<file path="src/rtl/isp8_intr_ctrl.sv">
// ---------------------------------------------------------------------------
// isp8_intr_ctrl
//   Interrupt controller for the isp8 I/O bus. Collects NUM_SRC peripheral
//   requests, each edge- or level-triggered and individually maskable.
//   Presents one prioritised request (bit 0 highest) on intr, exposes a
//   readable vector, and waits for an EOI write before re-requesting.
//
//   Register map (ext_addr[1:0], base decoded on ext_addr[15:2]):
//     0 PENDING  R/W1C (level-mode bits follow the source, W1C ignored)
//     1 MASK     RW, 1 = enabled
//     2 VECTOR   R {any_active, 4'b0, idx[2:0]}; any write = EOI
//     3 EDGECFG  RW, 1 = rising edge, 0 = level
//
//   Ports:
//     clk, rst            clock (rising edge), synchronous active-high reset
//     ext_addr[15:0]      core I/O address
//     ext_addr_cyc        address-cycle qualifier
//     ext_io_dout[7:0]    core write data
//     ext_io_wr/rd        core I/O write / read strobes
//     io_rdata[7:0]       read data, 0 when not read-selected (OR-mergeable)
//     intr                registered interrupt request to the core
//     intr_ack            one-cycle acknowledge from the core
//     irq_src[NUM_SRC]    peripheral request lines
//
//   Build option:
//     ISP8_INTC_SYNC_EN   defined   -> 2-flop synchroniser on every irq_src bit
//                         undefined -> irq_src used directly (must be
//                                      clk-synchronous)
// ---------------------------------------------------------------------------
module isp8_intr_ctrl #(
  parameter int          NUM_SRC   = 8,
  parameter logic [15:0] BASE_ADDR = 16'h0010
) (
  input  logic               clk,
  input  logic               rst,
  input  logic [15:0]        ext_addr,
  input  logic               ext_addr_cyc,
  input  logic [7:0]         ext_io_dout,
  input  logic               ext_io_wr,
  input  logic               ext_io_rd,
  output logic [7:0]         io_rdata,
  output logic               intr,
  input  logic               intr_ack,
  input  logic [NUM_SRC-1:0] irq_src
);

  typedef enum logic [1:0] {
    IDLE = 2'd0,
    REQ  = 2'd1,
    SVC  = 2'd2
  } state_t;

  state_t state_reg, state_next;

  logic [NUM_SRC-1:0] pending_reg, pending_next;
  logic [NUM_SRC-1:0] mask_reg;
  logic [NUM_SRC-1:0] edgecfg_reg;
  logic [NUM_SRC-1:0] prev_reg;
  logic [2:0]         vec_reg, vec_next;

  logic [NUM_SRC-1:0] s;
  logic [NUM_SRC-1:0] rise;
  logic [NUM_SRC-1:0] w1c;
  logic [NUM_SRC-1:0] edge_pending;
  logic [NUM_SRC-1:0] active;

  // 8-bit views of the NUM_SRC-wide registers; unimplemented bits read 0.
  logic [7:0] pending8, mask8, edgecfg8, active8;

  logic       sel, wr, rd;
  logic       wr_pending, wr_mask, wr_eoi, wr_edgecfg;
  logic       any_active;
  logic [2:0] idx;
  logic [2:0] vec_idx;

  // ---------------------------------------------------------------------
  // Bus decode
  // ---------------------------------------------------------------------
  assign sel = ext_addr_cyc && (ext_addr[15:2] == BASE_ADDR[15:2]);
  assign wr  = sel && ext_io_wr;
  assign rd  = sel && ext_io_rd;

  assign wr_pending = wr && (ext_addr[1:0] == 2'd0);
  assign wr_mask    = wr && (ext_addr[1:0] == 2'd1);
  assign wr_eoi     = wr && (ext_addr[1:0] == 2'd2);
  assign wr_edgecfg = wr && (ext_addr[1:0] == 2'd3);

  // ---------------------------------------------------------------------
  // Source conditioning
  // ---------------------------------------------------------------------
`ifdef ISP8_INTC_SYNC_EN
  logic [NUM_SRC-1:0] sync1_reg, sync2_reg;

  always_ff @(posedge clk) begin
    if (rst) begin
      sync1_reg <= '0;
      sync2_reg <= '0;
    end else begin
      sync1_reg <= irq_src;
      sync2_reg <= sync1_reg;
    end
  end

  assign s = sync2_reg;
`else
  assign s = irq_src;
`endif

  always_ff @(posedge clk) begin
    if (rst) begin
      prev_reg <= '0;
    end else begin
      prev_reg <= s;
    end
  end

  assign rise = s & ~prev_reg;
  assign w1c  = wr_pending ? ext_io_dout[NUM_SRC-1:0] : '0;

  // Clear first, then OR in the new edge: a same-cycle edge beats W1C.
  assign edge_pending = (pending_reg & ~w1c) | rise;

  // Level-mode bits simply track the conditioned source.
  assign pending_next = (edgecfg_reg & edge_pending) | (~edgecfg_reg & s);

  assign active     = pending_reg & mask_reg;
  assign any_active = |active;

  // ---------------------------------------------------------------------
  // Register file
  // ---------------------------------------------------------------------
  always_ff @(posedge clk) begin
    if (rst) begin
      pending_reg <= '0;
      mask_reg    <= '0;
      edgecfg_reg <= '1;
    end else begin
      pending_reg <= pending_next;
      if (wr_mask) begin
        mask_reg <= ext_io_dout[NUM_SRC-1:0];
      end
      if (wr_edgecfg) begin
        edgecfg_reg <= ext_io_dout[NUM_SRC-1:0];
      end
    end
  end

  generate
    for (genvar gi = 0; gi < 8; gi++) begin : g_pad
      if (gi < NUM_SRC) begin : g_impl
        assign pending8[gi] = pending_reg[gi];
        assign mask8[gi]    = mask_reg[gi];
        assign edgecfg8[gi] = edgecfg_reg[gi];
        assign active8[gi]  = active[gi];
      end else begin : g_unimpl
        assign pending8[gi] = 1'b0;
        assign mask8[gi]    = 1'b0;
        assign edgecfg8[gi] = 1'b0;
        assign active8[gi]  = 1'b0;
      end
    end
  endgenerate

  // Lowest-numbered active source wins; scan from the top so bit 0 lands last.
  always_comb begin
    idx = 3'd0;
    for (int i = 7; i >= 0; i--) begin
      if (active8[i]) begin
        idx = 3'(i);
      end
    end
  end

  // ---------------------------------------------------------------------
  // Request / service FSM
  // ---------------------------------------------------------------------
  always_ff @(posedge clk) begin
    if (rst) begin
      state_reg <= IDLE;
      vec_reg   <= 3'd0;
    end else begin
      state_reg <= state_next;
      vec_reg   <= vec_next;
    end
  end

  always_comb begin
    state_next = state_reg;
    vec_next   = vec_reg;
    case (state_reg)
      IDLE: begin
        if (any_active) begin
          state_next = REQ;
        end
      end
      REQ: begin
        // An ack always completes the handshake, even if the source was
        // cleared in the same cycle; the core already committed to service.
        if (intr_ack) begin
          state_next = SVC;
          vec_next   = idx;
        end else if (!any_active) begin
          state_next = IDLE;
        end
      end
      SVC: begin
        if (wr_eoi) begin
          state_next = IDLE;
        end
      end
      default: begin
        state_next = IDLE;
      end
    endcase
  end

  assign intr = (state_reg == REQ);

  // ---------------------------------------------------------------------
  // Read mux
  // ---------------------------------------------------------------------
  assign vec_idx = (state_reg == SVC) ? vec_reg : idx;

  always_comb begin
    io_rdata = 8'h00;
    if (rd) begin
      case (ext_addr[1:0])
        2'd0:    io_rdata = pending8;
        2'd1:    io_rdata = mask8;
        2'd2:    io_rdata = {any_active, 4'b0000, vec_idx};
        default: io_rdata = edgecfg8;
      endcase
    end
  end

endmodule
</file>
<file path="config.mk">
export PLATFORM = asap7
export DESIGN_NAME = isp8_intr_ctrl
export DESIGN_NICKNAME = d
export VERILOG_FILES = /design/src/rtl/isp8_intr_ctrl.sv
export SDC_FILE = /design/constraint.sdc
export NUM_CORES = 1
export LEC_CHECK = 0
export ABC_CLOCK_PERIOD_IN_PS = 650
export BUFFER_PORTS_ARGS = -buffer_cell BUFx2_ASAP7_75t_R
export CORE_AREA = 1 1 9.2 9.4
export CORNER = WC
export CTS_BUF_LIST = BUFx2_ASAP7_75t_R BUFx4_ASAP7_75t_R BUFx8_ASAP7_75t_R
export CTS_CLUSTER_DIAMETER = 15
export CTS_CLUSTER_SIZE = 28
export DETAILED_ROUTE_END_ITERATION = 16
export DIE_AREA = 0 0 10.2 10.4
export PLACE_DENSITY = 0.77
export SYNTH_ARGS = -nofsm -noshare
export SYNTH_HDL_FRONTEND = slang
export SYNTH_SLANG_ARGS = --single-unit
</file>
<file path="constraint.sdc">
# times in ps, capacitances in fF
create_clock -name clk -period 650 [get_ports clk]
set_input_delay 65 -clock clk [delete_from_list [all_inputs] [get_ports clk]]
set_output_delay 65 -clock clk [all_outputs]
set_load 1 [all_outputs]
</file>
# --- After elaboration in Yosys (flattened, before gate mapping) ---
# Cells that the tools add are included.
# Widths: inputs -> output; s select.
totals:
  regBits: 37
  out_inout_bits: 9
  word_cells: 54
op_classes:
  muxes: 17
  n_reduce_logical: 12
  eq_ne: 9
  n_bitwise: 10
op_table:
  columns: ["op", "count"]
  rows:
  - ["$and 8x8->8", 5]
  - ["$mux 3", 9]
  - ["$not 8->8", 3]
  - ["$pmux 8 s3", 1]
  - ["$mux 8", 2]
  - ["$or 8x8->8", 2]
  - ["$eq 14x3->1 const B", 1]
  - ["$mux 2", 4]
  - ["$reduce_or 8->1", 1]
  - ["$logic_and 1x1->1", 7]
  - ["$eq 2x2->1 const B", 3]
  - ["$pmux 2 s3", 1]
  - ["$eq 2x1->1 const B", 2]
  - ["$logic_not 2->1", 2]
  - ["$ne 2x2->1 const B", 2]
  - ["$ne 3x3->1 const B", 1]
  - ["$reduce_and 3->1", 1]
  - ["$reduce_and 2->1", 1]

# --- Logic depth before layout (Yosys ltp) ---
# Gate-level depths: netlist of run 1.
depth:
  ltp_word: 12
  ltp_mapped: 8
  depth_no_buf: 5

# --- Worst setup path before layout of run 1 ---
# Ideal clock, no wire load.
synth_timing:
  path_type: "input to register"
  startpoint: "input ext_addr[2]"
  endpoint: "register mask_reg[6] (netlist: mask8[6])"
  setup_slack_ps: 228.5
  setup_time_ps: 26.8
  n_path_buf: 3
  t_arrival_ps: 394.7
  required_time_ps: 623.2
  stages: 8
  cell_sequence: "OR4x1 -> OR4x1 -> OR4x1 -> BUFx6f -> BUFx12f -> NAND2x1 -> OA211x2 -> BUFx6f"
synth_via:
  elab_chain_len: 4
synth_lines:
  columns: ["item", "line", "source"]
  rows:
  - ["from (decl)", "36", "input logic [15:0] ext_addr,"]
  - ["$eq 14x3->1", "79", "assign sel = ext_addr_cyc && (ext_addr[15:2] == BASE_ADDR[15:2]);"]
  - ["$logic_and 1x1->1", "79", null]
  - ["$logic_and 1x1->1", "80", "assign wr = sel && ext_io_wr;"]
  - ["$logic_and 1x1->1", "84", "assign wr_mask = wr && (ext_addr[1:0] == 2'd1);"]
  - ["to (signal assigned)", "140", "mask_reg <= ext_io_dout[NUM_SRC-1:0];"]
  - ["to (decl)", "56", "logic [NUM_SRC-1:0] mask_reg;"]
# Every way passes these cells.
# A chain may end at the register's enable or synchronous reset.

# --- Worst setup path in the final report of run 1 ---
layout_timing:
  startpoint: "register mask_reg[0] (netlist: mask8[0])"
  endpoint: "output io_rdata[7]"
layout_via:
  elab_chain_len: 4
layout_lines:
  columns: ["item", "line", "source"]
  rows:
  - ["$and 8x8->8", "126", "assign active = pending_reg & mask_reg;"]
  - ["$reduce_or 8->1", "127", "assign any_active = |active;"]
  - ["$pmux 8 s3", "227", "case (ext_addr[1:0])"]
  - ["$mux 8", "226", "if (rd) begin"]
  - ["to (decl)", "41", "output logic [7:0] io_rdata,"]
# Every way passes these cells.

==> run summary, run 1 <==
* **GR Util All Layers** 7.43%
* **largest net degree at the start of global routing** 27
* **leading area contributor after synthesis** DFFHQNx1_ASAP7_75t_R
* **Final Cycle Share** 81.6%
* **leak pwr** 434 nW
* **clock network power share** 28.3%
* **Rel. slew slack** 32.6%
* **Total Die Area** 106 um^2
* **Final Instance Count excl. Fillers** 351
* **number of pins with negative max-slew slack in the final report** 0
* **HPWL reported at the end of detailed placement** 481 um
* **worst clock skew** 6.65 ps
* **nature of the critical path endpoint** output pin
* **proportion of register bits with asynchronous set or reset after synthesis** 0%
* **First DRT Iteration DRCs** 45
* **number of buffers inserted during clock tree synthesis** 5
* **Warnings, synthesis** 1
* **max frequency** 1.88 GHz
* **fraction of final layout cells sized beyond drive strength 1** 43.6%
* **number of design rule violations left after detail routing** 0
* **number of synthesized register bits** 37
* **outcome** completed
* **Sequential Power Share** 57.2%
* **Port Buffer Count** 46
* **Worst Path Class, Setup** reg -> out
* **number of cells on the worst reg-to-reg path** 5
* **Final Hold Fails** 0
* **global routing's busiest layer** M2
* **cell area after synthesis** 32.0 um^2
* **maximum capacitance violations** 0
* **wire length reported by the detailed router** 635 um
* **CP required** 585 ps
* **ys flop type** DFFHQNx1_ASAP7_75t_R
* **Die Wd** 10.2 um
* **worst min-delay path class** in -> reg
* **portion of the post-synthesis area used by sequential elements** 33.7%
* **count of nets after finishing** 329
* **flop-to-flop setup slack** 294 ps
* **clock edge transition at the registers on the reported setup and hold paths** 51 ps
* **GRT M2 Usage** 15.9%
* **Core Area** 66.0 um^2
* **vias** 2,474
* **overall overflow remaining after global route** 0
* **area growth from synthesis to layout** 10.2%
* **hold buffers post-CTS** 0
* **routing usage on M3** 14.0%
* **most frequent cells after synthesis** 37 x DFFHQNx1_ASAP7_75t_R, 23 x INVx1_ASAP7_75t_R, 21 x OR2x2_ASAP7_75t_R
* **wire length per cell** 1.81 um
* **min cycle time layout** 531 ps
* **number of cells after detailed placement** 344
* **clock tree root buffer cell** BUFx2_ASAP7_75t_R
* **TritonCTS clock tree** built
* **synth unique cells** 29
* **largest voltage drop on the vdd net** 0.000874 V
* **via count normalized by instance count** 7.05
* **final setup fails** 0
* **reg2reg start** pending8[7]
* **timing startpoint of the critical path** mask8[0]
* **cells after synthesis** 260
* **Initial Utilization** 48.5%
* **vertical die dimension** 10.4 um
* **Post-Syn Nets** 298
* **cell with the most instances after synthesis** DFFHQNx1_ASAP7_75t_R
* **global-route wire length before repair** 1000 um
* **worst-skew pair later-pin latency** 77 ps
* **vias in the first global route** 2,282
* **first-pass iteration count of the detailed router** 3
* **critical path arrival** 466 ps
* **highest fanout seen on the critical path** 6
* **FF-to-FF End** vec_reg[1]
* **Pwr Density** 2790 nW/um^2
* **Placer Congestion** 0.547
* **post-CTS setup buffer count** 0
* **cells taking the most area after synthesis** DFFHQNx1_ASAP7_75t_R 34%, OA211x2_ASAP7_75t_R 6.2%, OR2x2_ASAP7_75t_R 5.7%
* **antenna diode instance count** 0
* **crit start category** flip-flop
* **Boundary Pins** 47
* **clk sink count** 37
* **syn avg cell area** 0.123 um^2
* **GR M4 Demand/Resource** 2.83%
* **Worst-Margin Slew** 216 ps
* **switching power** 24.8 uW
* **std cell rows** 30
* **RSZ-0062 raised after global routing** false
* **Comb pwr share** 14.5%
* **last element of the critical path** io_rdata[7]
* **internal power** 73.1 uW
* **number of gates resized after CTS** 0
* **Yosys top cell area share** 33.7%
* **switching part of the total power** 25.2%
* **antenna-violating nets left** 0
* **maximum number of buffers from clock root to sink** 2
* **H-tree levels** 2
* **setup TNS** 0 ps
[critical path, stage by stage, from the launching register on]
cell	delay, ps
DFFHQNx1_ASAP7_75t_R	121
OA22x2_ASAP7_75t_R	56
INVx1_ASAP7_75t_R	16
OR5x1_ASAP7_75t_R	76
AO21x1_ASAP7_75t_R	35
OA211x2_ASAP7_75t_R	52
BUFx2_ASAP7_75t_R	32
[metal layers]
layer	wire (um)	vias up
M5	48	0
M4	56	44
M6	0	0
M3	301	148
M7	0	-
M1	-	962
M2	228	1320
[per-stage QoR]
stage,cell area [um^2],hold WS (ps),utilization (%),total power [mW],setup slack (ps)
5_1_grt,35.3,4.74,53.4,0.101,105
6_report,35.3,11.6,53.4,0.0984,119
4_1_cts,35.3,11.0,53.4,0.0985,118
3_3_place_gp,34.7,102,52.5,0.0725,186
2_1_floorplan,32.0,77.5,-,0.0681,228
3_5_place_dp,34.7,102,52.5,0.0727,183
[layout make-up]
class                      instances  area, um^2
fill                             373        30.8
multi-input combinational        177        17.7
sequential                        37        10.8
timing repair buffer              46        3.35
tap                               60        1.75
inverter                          24        1.06
clock buffer                       7       0.612
[cells in the final DEF, fill, tap and decap left out, types with 15 or more instances in the layout]
cell and count:
BUFx2_ASAP7_75t_R 52, DFFHQNx1_ASAP7_75t_R 37, INVx1_ASAP7_75t_R 23, OR2x2_ASAP7_75t_R 21, OR3x1_ASAP7_75t_R 19, NAND2x1_ASAP7_75t_R 18
AO21x1_ASAP7_75t_R 18, OA211x2_ASAP7_75t_R 17, OA21x2_ASAP7_75t_R 16, AND2x2_ASAP7_75t_R 15
[how the worst min path moves through the flow]
stage | start | cells past startpoint | to | slack [ps]
2_1_floorplan | irq_src[0] | 1 | prev_reg[0] | 78
3_3_place_gp | vec_reg[2] | 2 | vec_reg[2] | 102
3_5_place_dp | vec_reg[2] | 2 | vec_reg[2] | 102
4_1_cts | irq_src[0] | 2 | prev_reg[0] | 11
5_1_grt | irq_src[0] | 2 | prev_reg[0] | 5
6_report | irq_src[0] | 2 | prev_reg[0] | 12
[power groups by stage]
stage	logic (mW)	clock network, mW	registers (mW)
finish	0.0142	0.0279	0.0563
floorplan	0.00991	0	0.0582
global route	0.0150	0.0295	0.0565
CTS	0.0142	0.0280	0.0563
detailed placement	0.0142	0	0.0585
global placement	0.0140	0	0.0585
[logic make-up after synthesis]
| kind of cell | Yosys count | share of synthesized area (%) |
|---|---|---|
| flip-flops | 37 | 33.7 |
| buffers and inverters | 46 | 11.0 |
| AND/OR/NAND/NOR | 105 | 29.9 |
| AO/OA/AOI/OAI | 72 | 25.4 |
Note: power is estimated with default switching activity, not from simulation.
==> run 2, diff against run 1 <==
- ABC_CLOCK_PERIOD_IN_PS: 650 -> 431
- PLACE_DENSITY: 0.77 -> 0.8
- clock period: 650 -> 431 ps (I/O delays scaled with it)
==> run summary, run 2 (same netlist as run 1, synthesis figures left out) <==
* **outcome** complete, but fails checks
* **failing checks** setup timing
* **worst clock skew** 7.97 ps, +1.32 ps
* **cell at the slowest stage of the critical path** DFFHQNx1_ASAP7_75t_R
* **antenna-violating nets left** 0, unchanged
* **number of pins with negative max-slew slack in the final report** 0, unchanged
* **vertical die dimension** 10.4 um, unchanged
* **nature of the critical path endpoint** output pin
* **most common cell after layout, fill and taps aside** BUFx2_ASAP7_75t_R
* **Worst-Margin Slew** 210 ps, -5.51 ps
* **first-pass iteration count of the detailed router** 4, +1
* **final setup fails** 4, +4
* **global-route wire length before repair** 1100 um, +9.7%
* **vias** 2,638, +6.6%
* **M4 wire length** 81 um, +45%
* **Core Util, Final** 58.8%, +5.4 points
* **First DRT Iteration DRCs** 59, +31%
* **delay of the slowest cell on the worst path** 92 ps, -28 ps
* **via count normalized by instance count** 6.61, -6.2%
* **count of nets after finishing** 376, +14%
* **Port Buffer Count** 46, unchanged
* **largest net degree at the start of global routing** 26, -3.7%
* **Final Instance Count excl. Fillers** 399, +14%
* **wire length reported by the detailed router** 677 um, +6.6%
* **FF-to-FF End** vec_reg[1]
* **# fillers** 343, -8.0%
* **Rel. slew slack** 34.3%, +1.7 points
* **vias in the first global route** 2,549, +12%
* **clock tree root buffer cell** BUFx2_ASAP7_75t_R
* **std cell rows** 30, unchanged
* **placed inst area** 35.8 um^2, +3.2%
* **setup TNS** -89.9 ps, -89.9 ps
* **Final Instance Area** 38.9 um^2, +10%
* **Final Cycle Share** 106%
* **number of cells on the worst reg-to-reg path** 6, +1
* **startpoint of the lowest-slack hold path** ext_io_dout[4]
* **reg2reg start** mask8[7]
* **Placer Congestion** 0.557, +1.9%
* **Total Die Area** 106 um^2, unchanged
* **TritonCTS clock tree** built
* **crit start category** flip-flop
* **min cycle time layout** 457 ps
* **clk sink count** 37, unchanged
* **number of buffers inserted during clock tree synthesis** 5, unchanged
* **flop-to-flop setup slack** 71 ps, -223 ps
* **Worst Hold Path Cells** 3, +1
* **routed length on M2** 262 um, +15%
* **maximum number of buffers from clock root to sink** 2, unchanged
* **critical path arrival** 414 ps, -52 ps
* **Worst Path Class, Setup** reg -> out
* **largest voltage drop on the vdd net** 0.00123 V, +41%
* **Initial Utilization** 48.5%, unchanged
* **Final Total Pwr** 149 uW, +52%
* **Post-Place Worst Slack** 35.7 ps, -147 ps
* **highest fanout seen on the critical path** 2, -4
* **Core Area** 66.0 um^2, unchanged
* **number of cells after detailed placement** 358, +4.1%
* **wire length per cell** 1.70 um, -6.2%
* **worst hold slack across all endpoints** 2.25 ps, -9.36 ps
* **maximum capacitance violations** 0, unchanged
* **clock edge transition at the registers on the reported setup and hold paths** 53 ps, +2 ps
* **leading cell types in the layout, fill and taps excluded** 89 x BUFx2_ASAP7_75t_R, 37 x DFFHQNx1_ASAP7_75t_R, 22 x INVx1_ASAP7_75t_R
* **final critical-path setup slack** -25.9 ps, -145 ps
* **sequence of cells on the critical path** OA22x2 > INVx2 > OR5x1 > AO21x1 > OA211x2 > BUFx3
* **overall overflow remaining after global route** 0, unchanged
* **worst min-delay path class** in -> reg
* **H-tree levels** 2, unchanged
* **amount of wire on M3 after detailed routing** 308 um, +2.3%
* **sink of the worst hold path** pending8[4]
* **number of design rule violations left after detail routing** 0, unchanged
* **GR Util All Layers** 7.95%, +0.52 points
* **leak pwr** 500 nW, +15%
* **Final Hold Fails** 0, unchanged
* **RSZ-0062 raised after global routing** true
* **area growth from synthesis to layout** 21.4%
* **fraction of final layout cells sized beyond drive strength 1** 51.9%, +8.3 points
* **Die Wd** 10.2 um, unchanged
* **max frequency** 2.19 GHz
* **HPWL reported at the end of detailed placement** 487 um, +1.4%
* **Pwr Density** 3840 nW/um^2, +38%
* **Boundary Pins** 47, unchanged
* **antenna diode instance count** 0, unchanged
* **CP required** 388 ps, -197 ps
* **worst-skew pair later-pin latency** 80 ps, +2 ps
-- run 2: cell types whose count changed in the layout (fill, tap and decap cells not counted) --
| cell | before | now |
|---|---|---|
| INVx2_ASAP7_75t_R | 1 | 4 |
| BUFx3_ASAP7_75t_R | 0 | 9 |
| BUFx8_ASAP7_75t_R | 1 | 0 |
| BUFx6f_ASAP7_75t_R | 0 | 1 |
| INVx1_ASAP7_75t_R | 23 | 22 |
| BUFx2_ASAP7_75t_R | 52 | 89 |
-- run 2: worst max-delay path: cells and delay by family, from the launching register on --
family          cells  cell delay (ps)
compound gates      3              136
buf+inv             2               43
flops               1               92
simple gates        1               63
-- run 2: layout make-up --
type	instances	area (um^2)	share of cell area, %
Multi-Input combinational cell	177	17.7	45.6
Tap cell	60	1.75	4.50
Clock buffer	6	0.437	1.13
Inverter	24	1.08	2.78
Clock inverter	2	0.117	0.300
Sequential cell	37	10.8	27.8
Timing Repair Buffer	93	6.98	18.0
-- run 2: worst max path at each step --
stage / cells past startpoint / endpoint / slack (ps) / startpoint
2_1_floorplan: 8 / mask8[6] / 31 / ext_addr[2]
3_3_place_gp: 7 / mask8[4] / 39 / ext_addr[2]
3_5_place_dp: 7 / mask8[4] / 36 / ext_addr[2]
4_1_cts: 6 / io_rdata[7] / -26 / pending8[0]
5_1_grt: 6 / io_rdata[7] / -40 / pending8[0]
6_report: 6 / io_rdata[7] / -26 / pending8[0]
-- run 2: per-layer routing --
metal / track usage, % / part of all wire (%) / vias up
M5: 2.86 / 3.7 / 0
M4: 2.40 / 12 / 28
M1: - / - / 1057
M6: 0 / 0 / 0
M2: 18.5 / 39 / 1383
M3: 15.2 / 45 / 170
M7: 0 / 0 / -
-- run 2: what timing repair did --
action                                  4_1_cts  5_1_grt
resized for setup                             9        0
endpoints found under the setup margin        4        4
endpoints found under the hold margin        15        1
pin swaps                                    11        3
hold buffers                                 15        1
setup buffers                                15        2
-- run 2: power breakdown --
group | switching (mW) | internal, mW
combinational | 0.0125 | 0.0150
sequential | 0.00157 | 0.0819
clock | 0.0259 | 0.0120
==> run 3, diff against run 2 <==
- ABC_AREA: default -> 1
==> run summary, run 3 <==
* **number of pins with negative max-slew slack in the final report** 0, unchanged
* **Initial Utilization** 49.0%, +0.53 points
* **# fillers** 364, +6.1%
* **leak pwr** 496 nW, -0.73%
* **Post-Place Worst Slack** 46.5 ps, +10.8 ps
* **worst clock skew** 6.44 ps, -1.53 ps
* **Total Die Area** 106 um^2, unchanged
* **ys flop type** DFFHQNx1_ASAP7_75t_R
* **CP required** 388 ps, about the same
* **Worst Path Class, Setup** reg -> out
* **Pwr Density** 3650 nW/um^2, -5.1%
* **timing startpoint of the critical path** mask8[3]
* **number of cells after detailed placement** 369, +3.1%
* **GR Util All Layers** 7.75%, -0.20 points
* **portion of the post-synthesis area used by sequential elements** 33.3%, -0.36 points
* **Warnings, synthesis** 1, unchanged
* **clk sink count** 37, unchanged
* **Final Hold Fails** 0, unchanged
* **setup TNS** -1.35 ps, +88.6 ps
* **final setup fails** 1, -3
* **wire length reported by the detailed router** 637 um, -5.9%
* **number of synthesized register bits** 37, unchanged
* **std cell rows** 30, unchanged
* **fraction of final layout cells sized beyond drive strength 1** 37.3%, -15 points
* **flop-to-flop setup slack** 113 ps, +42 ps
* **Yosys top cell area share** 33.3%, -0.36 points
* **synth unique cells** 26, -10%
* **Final Instance Count excl. Fillers** 414, +3.8%
* **nature of the critical path endpoint** output pin
* **largest net degree at the start of global routing** 29, +12%
* **vias** 2,534, -3.9%
* **Core Area** 66.0 um^2, unchanged
* **Port Buffer Count** 46, unchanged
* **most frequent cells after synthesis** 41 x INVx1_ASAP7_75t_R, 37 x DFFHQNx1_ASAP7_75t_R, 33 x OAI21x1_ASAP7_75t_R
* **Rel. slew slack** 48.5%, +14 points
* **H-tree levels** 2, unchanged
* **reg2reg start** pending8[7]
* **first-pass iteration count of the detailed router** 2, -2
* **via count normalized by instance count** 6.12, -7.4%
* **RSZ-0062 raised after global routing** true
* **Die Wd** 10.2 um, unchanged
* **maximum capacitance violations** 0, unchanged
* **antenna-violating nets left** 0, unchanged
* **Post-Syn Nets** 300, +0.67%
* **Core Util, Final** 62.1%, +3.2 points
* **Boundary Pins** 47, unchanged
* **clock tree root buffer cell** BUFx2_ASAP7_75t_R
* **proportion of register bits with asynchronous set or reset after synthesis** 0%, unchanged
* **delay of the slowest cell on the worst path** 93 ps, about the same
* **cells after synthesis** 262, +0.77%
* **cell at the slowest stage of the critical path** DFFHQNx1_ASAP7_75t_R
* **number of cells on the worst reg-to-reg path** 8, +2
* **antenna diode instance count** 0, unchanged
* **worst min-delay path class** in -> reg
* **leading cell types in the layout, fill and taps excluded** 92 x BUFx2_ASAP7_75t_R, 39 x INVx1_ASAP7_75t_R, 37 x DFFHQNx1_ASAP7_75t_R
* **area growth from synthesis to layout** 26.7%
* **cell area after synthesis** 32.4 um^2, +1.1%
* **final critical-path setup slack** -1.35 ps, +24.5 ps
* **number of buffers inserted during clock tree synthesis** 5, unchanged
* **Final Total Pwr** 150 uW, +0.12%
* **leading area contributor after synthesis** DFFHQNx1_ASAP7_75t_R
* **most common cell after layout, fill and taps aside** BUFx2_ASAP7_75t_R
* **maximum number of buffers from clock root to sink** 2, unchanged
* **outcome** complete, but fails checks
* **vias in the first global route** 2,485, -2.5%
* **Final Cycle Share** 100%, -5.7 points
* **last element of the critical path** io_rdata[2]
* **wire length per cell** 1.54 um, -9.3%
* **largest voltage drop on the vdd net** 0.00124 V, +0.65%
* **Worst Hold Path Cells** 3, unchanged
* **count of nets after finishing** 391, +4.0%
* **placed inst area** 37.5 um^2, +4.9%
* **max frequency** 2.31 GHz, +5.7%
* **sequence of cells on the critical path** NOR2x1 > AO21x1 > NOR2x1 > OAI21x1 > AO21x1 > AOI21x1 > BUFx3
* **min cycle time layout** 432 ps, -24.5 ps
* **HPWL reported at the end of detailed placement** 481 um, -1.2%
* **Placer Congestion** 0.529, -5.0%
* **critical path arrival** 389 ps, -25 ps
* **number of design rule violations left after detail routing** 0, unchanged
* **FF-to-FF End** vec_reg[0]
* **vertical die dimension** 10.4 um, unchanged
* **TritonCTS clock tree** built
* **overall overflow remaining after global route** 0, unchanged
* **highest fanout seen on the critical path** 3, +1
* **Final Instance Area** 41.0 um^2, +5.5%
* **cell with the most instances after synthesis** INVx1_ASAP7_75t_R
* **Worst-Margin Slew** 165 ps, -45.4 ps
* **First DRT Iteration DRCs** 34, -42%
* **worst hold slack across all endpoints** 9.99 ps, +7.74 ps
* **global-route wire length before repair** 1060 um, -3.8%
* **failing checks** setup timing
* **syn avg cell area** 0.124 um^2, +0.32%
* **crit start category** flip-flop
* **clock edge transition at the registers on the reported setup and hold paths** 51 ps, -2 ps
* **worst-skew pair later-pin latency** 77 ps, -2 ps
* **cells taking the most area after synthesis** DFFHQNx1_ASAP7_75t_R 33%, OAI21x1_ASAP7_75t_R 12%, AOI21x1_ASAP7_75t_R 9.4%
-- run 3: cell types whose count changed after synthesis, sizes merged, moves of 9 or more --
cell and change:
OA211 -17, NOR2 +15, OR3 -11, AOI21 +17, OAI21 +32, OR2 -21, BUF -15, OR4 -10
NAND3 +9, INV +19
-- run 3: cell families (layout without fill, tap and decap cells) --
group           after synthesis  count (layout)  share of synthesized area, %
simple gates                 84              84                          27.3
flops                        37              37                          33.3
buf+inv                      50             142                          7.66
compound gates               91              91                          31.7
-- run 3: worst max-delay path: cells and delay by family (launching register included) --
family	cells	cell delay [ps]
AO/OA/AOI/OAI	4	128
buffers and inverters	1	30
flip-flops	1	93
AND/OR/NAND/NOR	2	60
-- run 3: worst min-delay path by stage --
stage                        start      endpoint  slack [ps]
floorplan           ext_io_dout[5]   edgecfg8[5]          52
global placement        irq_src[7]   prev_reg[7]          83
detailed placement      irq_src[4]   prev_reg[4]          84
CTS                       intr_ack  state_reg[0]          10
global route              intr_ack  state_reg[0]           7
finish                    intr_ack  state_reg[0]          10
-- run 3: layer usage --
layer / vias up / wire, um / GRT usage (%)
M1: 1044 / - / -
M2: 1339 / 237 / 16.4
M3: 130 / 301 / 15.0
M4: 21 / 75 / 4.21
M5: 0 / 23 / 2.51
M6: 0 / 0 / 0
M7: - / 0 / 0
-- run 3: area by class of cell --
cell class	instances	area [um^2]	share of cell area, %
clock buffers	8	0.583	1.42
inverters	43	1.95	4.77
multi-input cells	175	19.2	46.8
flip-flops and latches	37	10.8	26.3
well taps	60	1.75	4.27
repair buffers	91	6.74	16.4
-- run 3: what timing repair did --
| action | CTS | global route |
|---|---|---|
| endpoints found under the setup margin | 3 | 4 |
| hold endpoints to repair | 16 | 0 |
| pin swaps | 5 | 4 |
| hold buffers | 16 | 0 |
| resized for setup | 5 | 4 |
| setup buffers | 15 | 6 |
| cloned | 0 | 0 |
-- run 3: report_power, final --
part	total [mW]	internal [mW]	switching [mW]	leakage, nW
Sequential	0.0835	0.0818	0.00152	106
Clock	0.0394	0.0145	0.0249	7.54
Combinational	0.0266	0.0123	0.0139	383
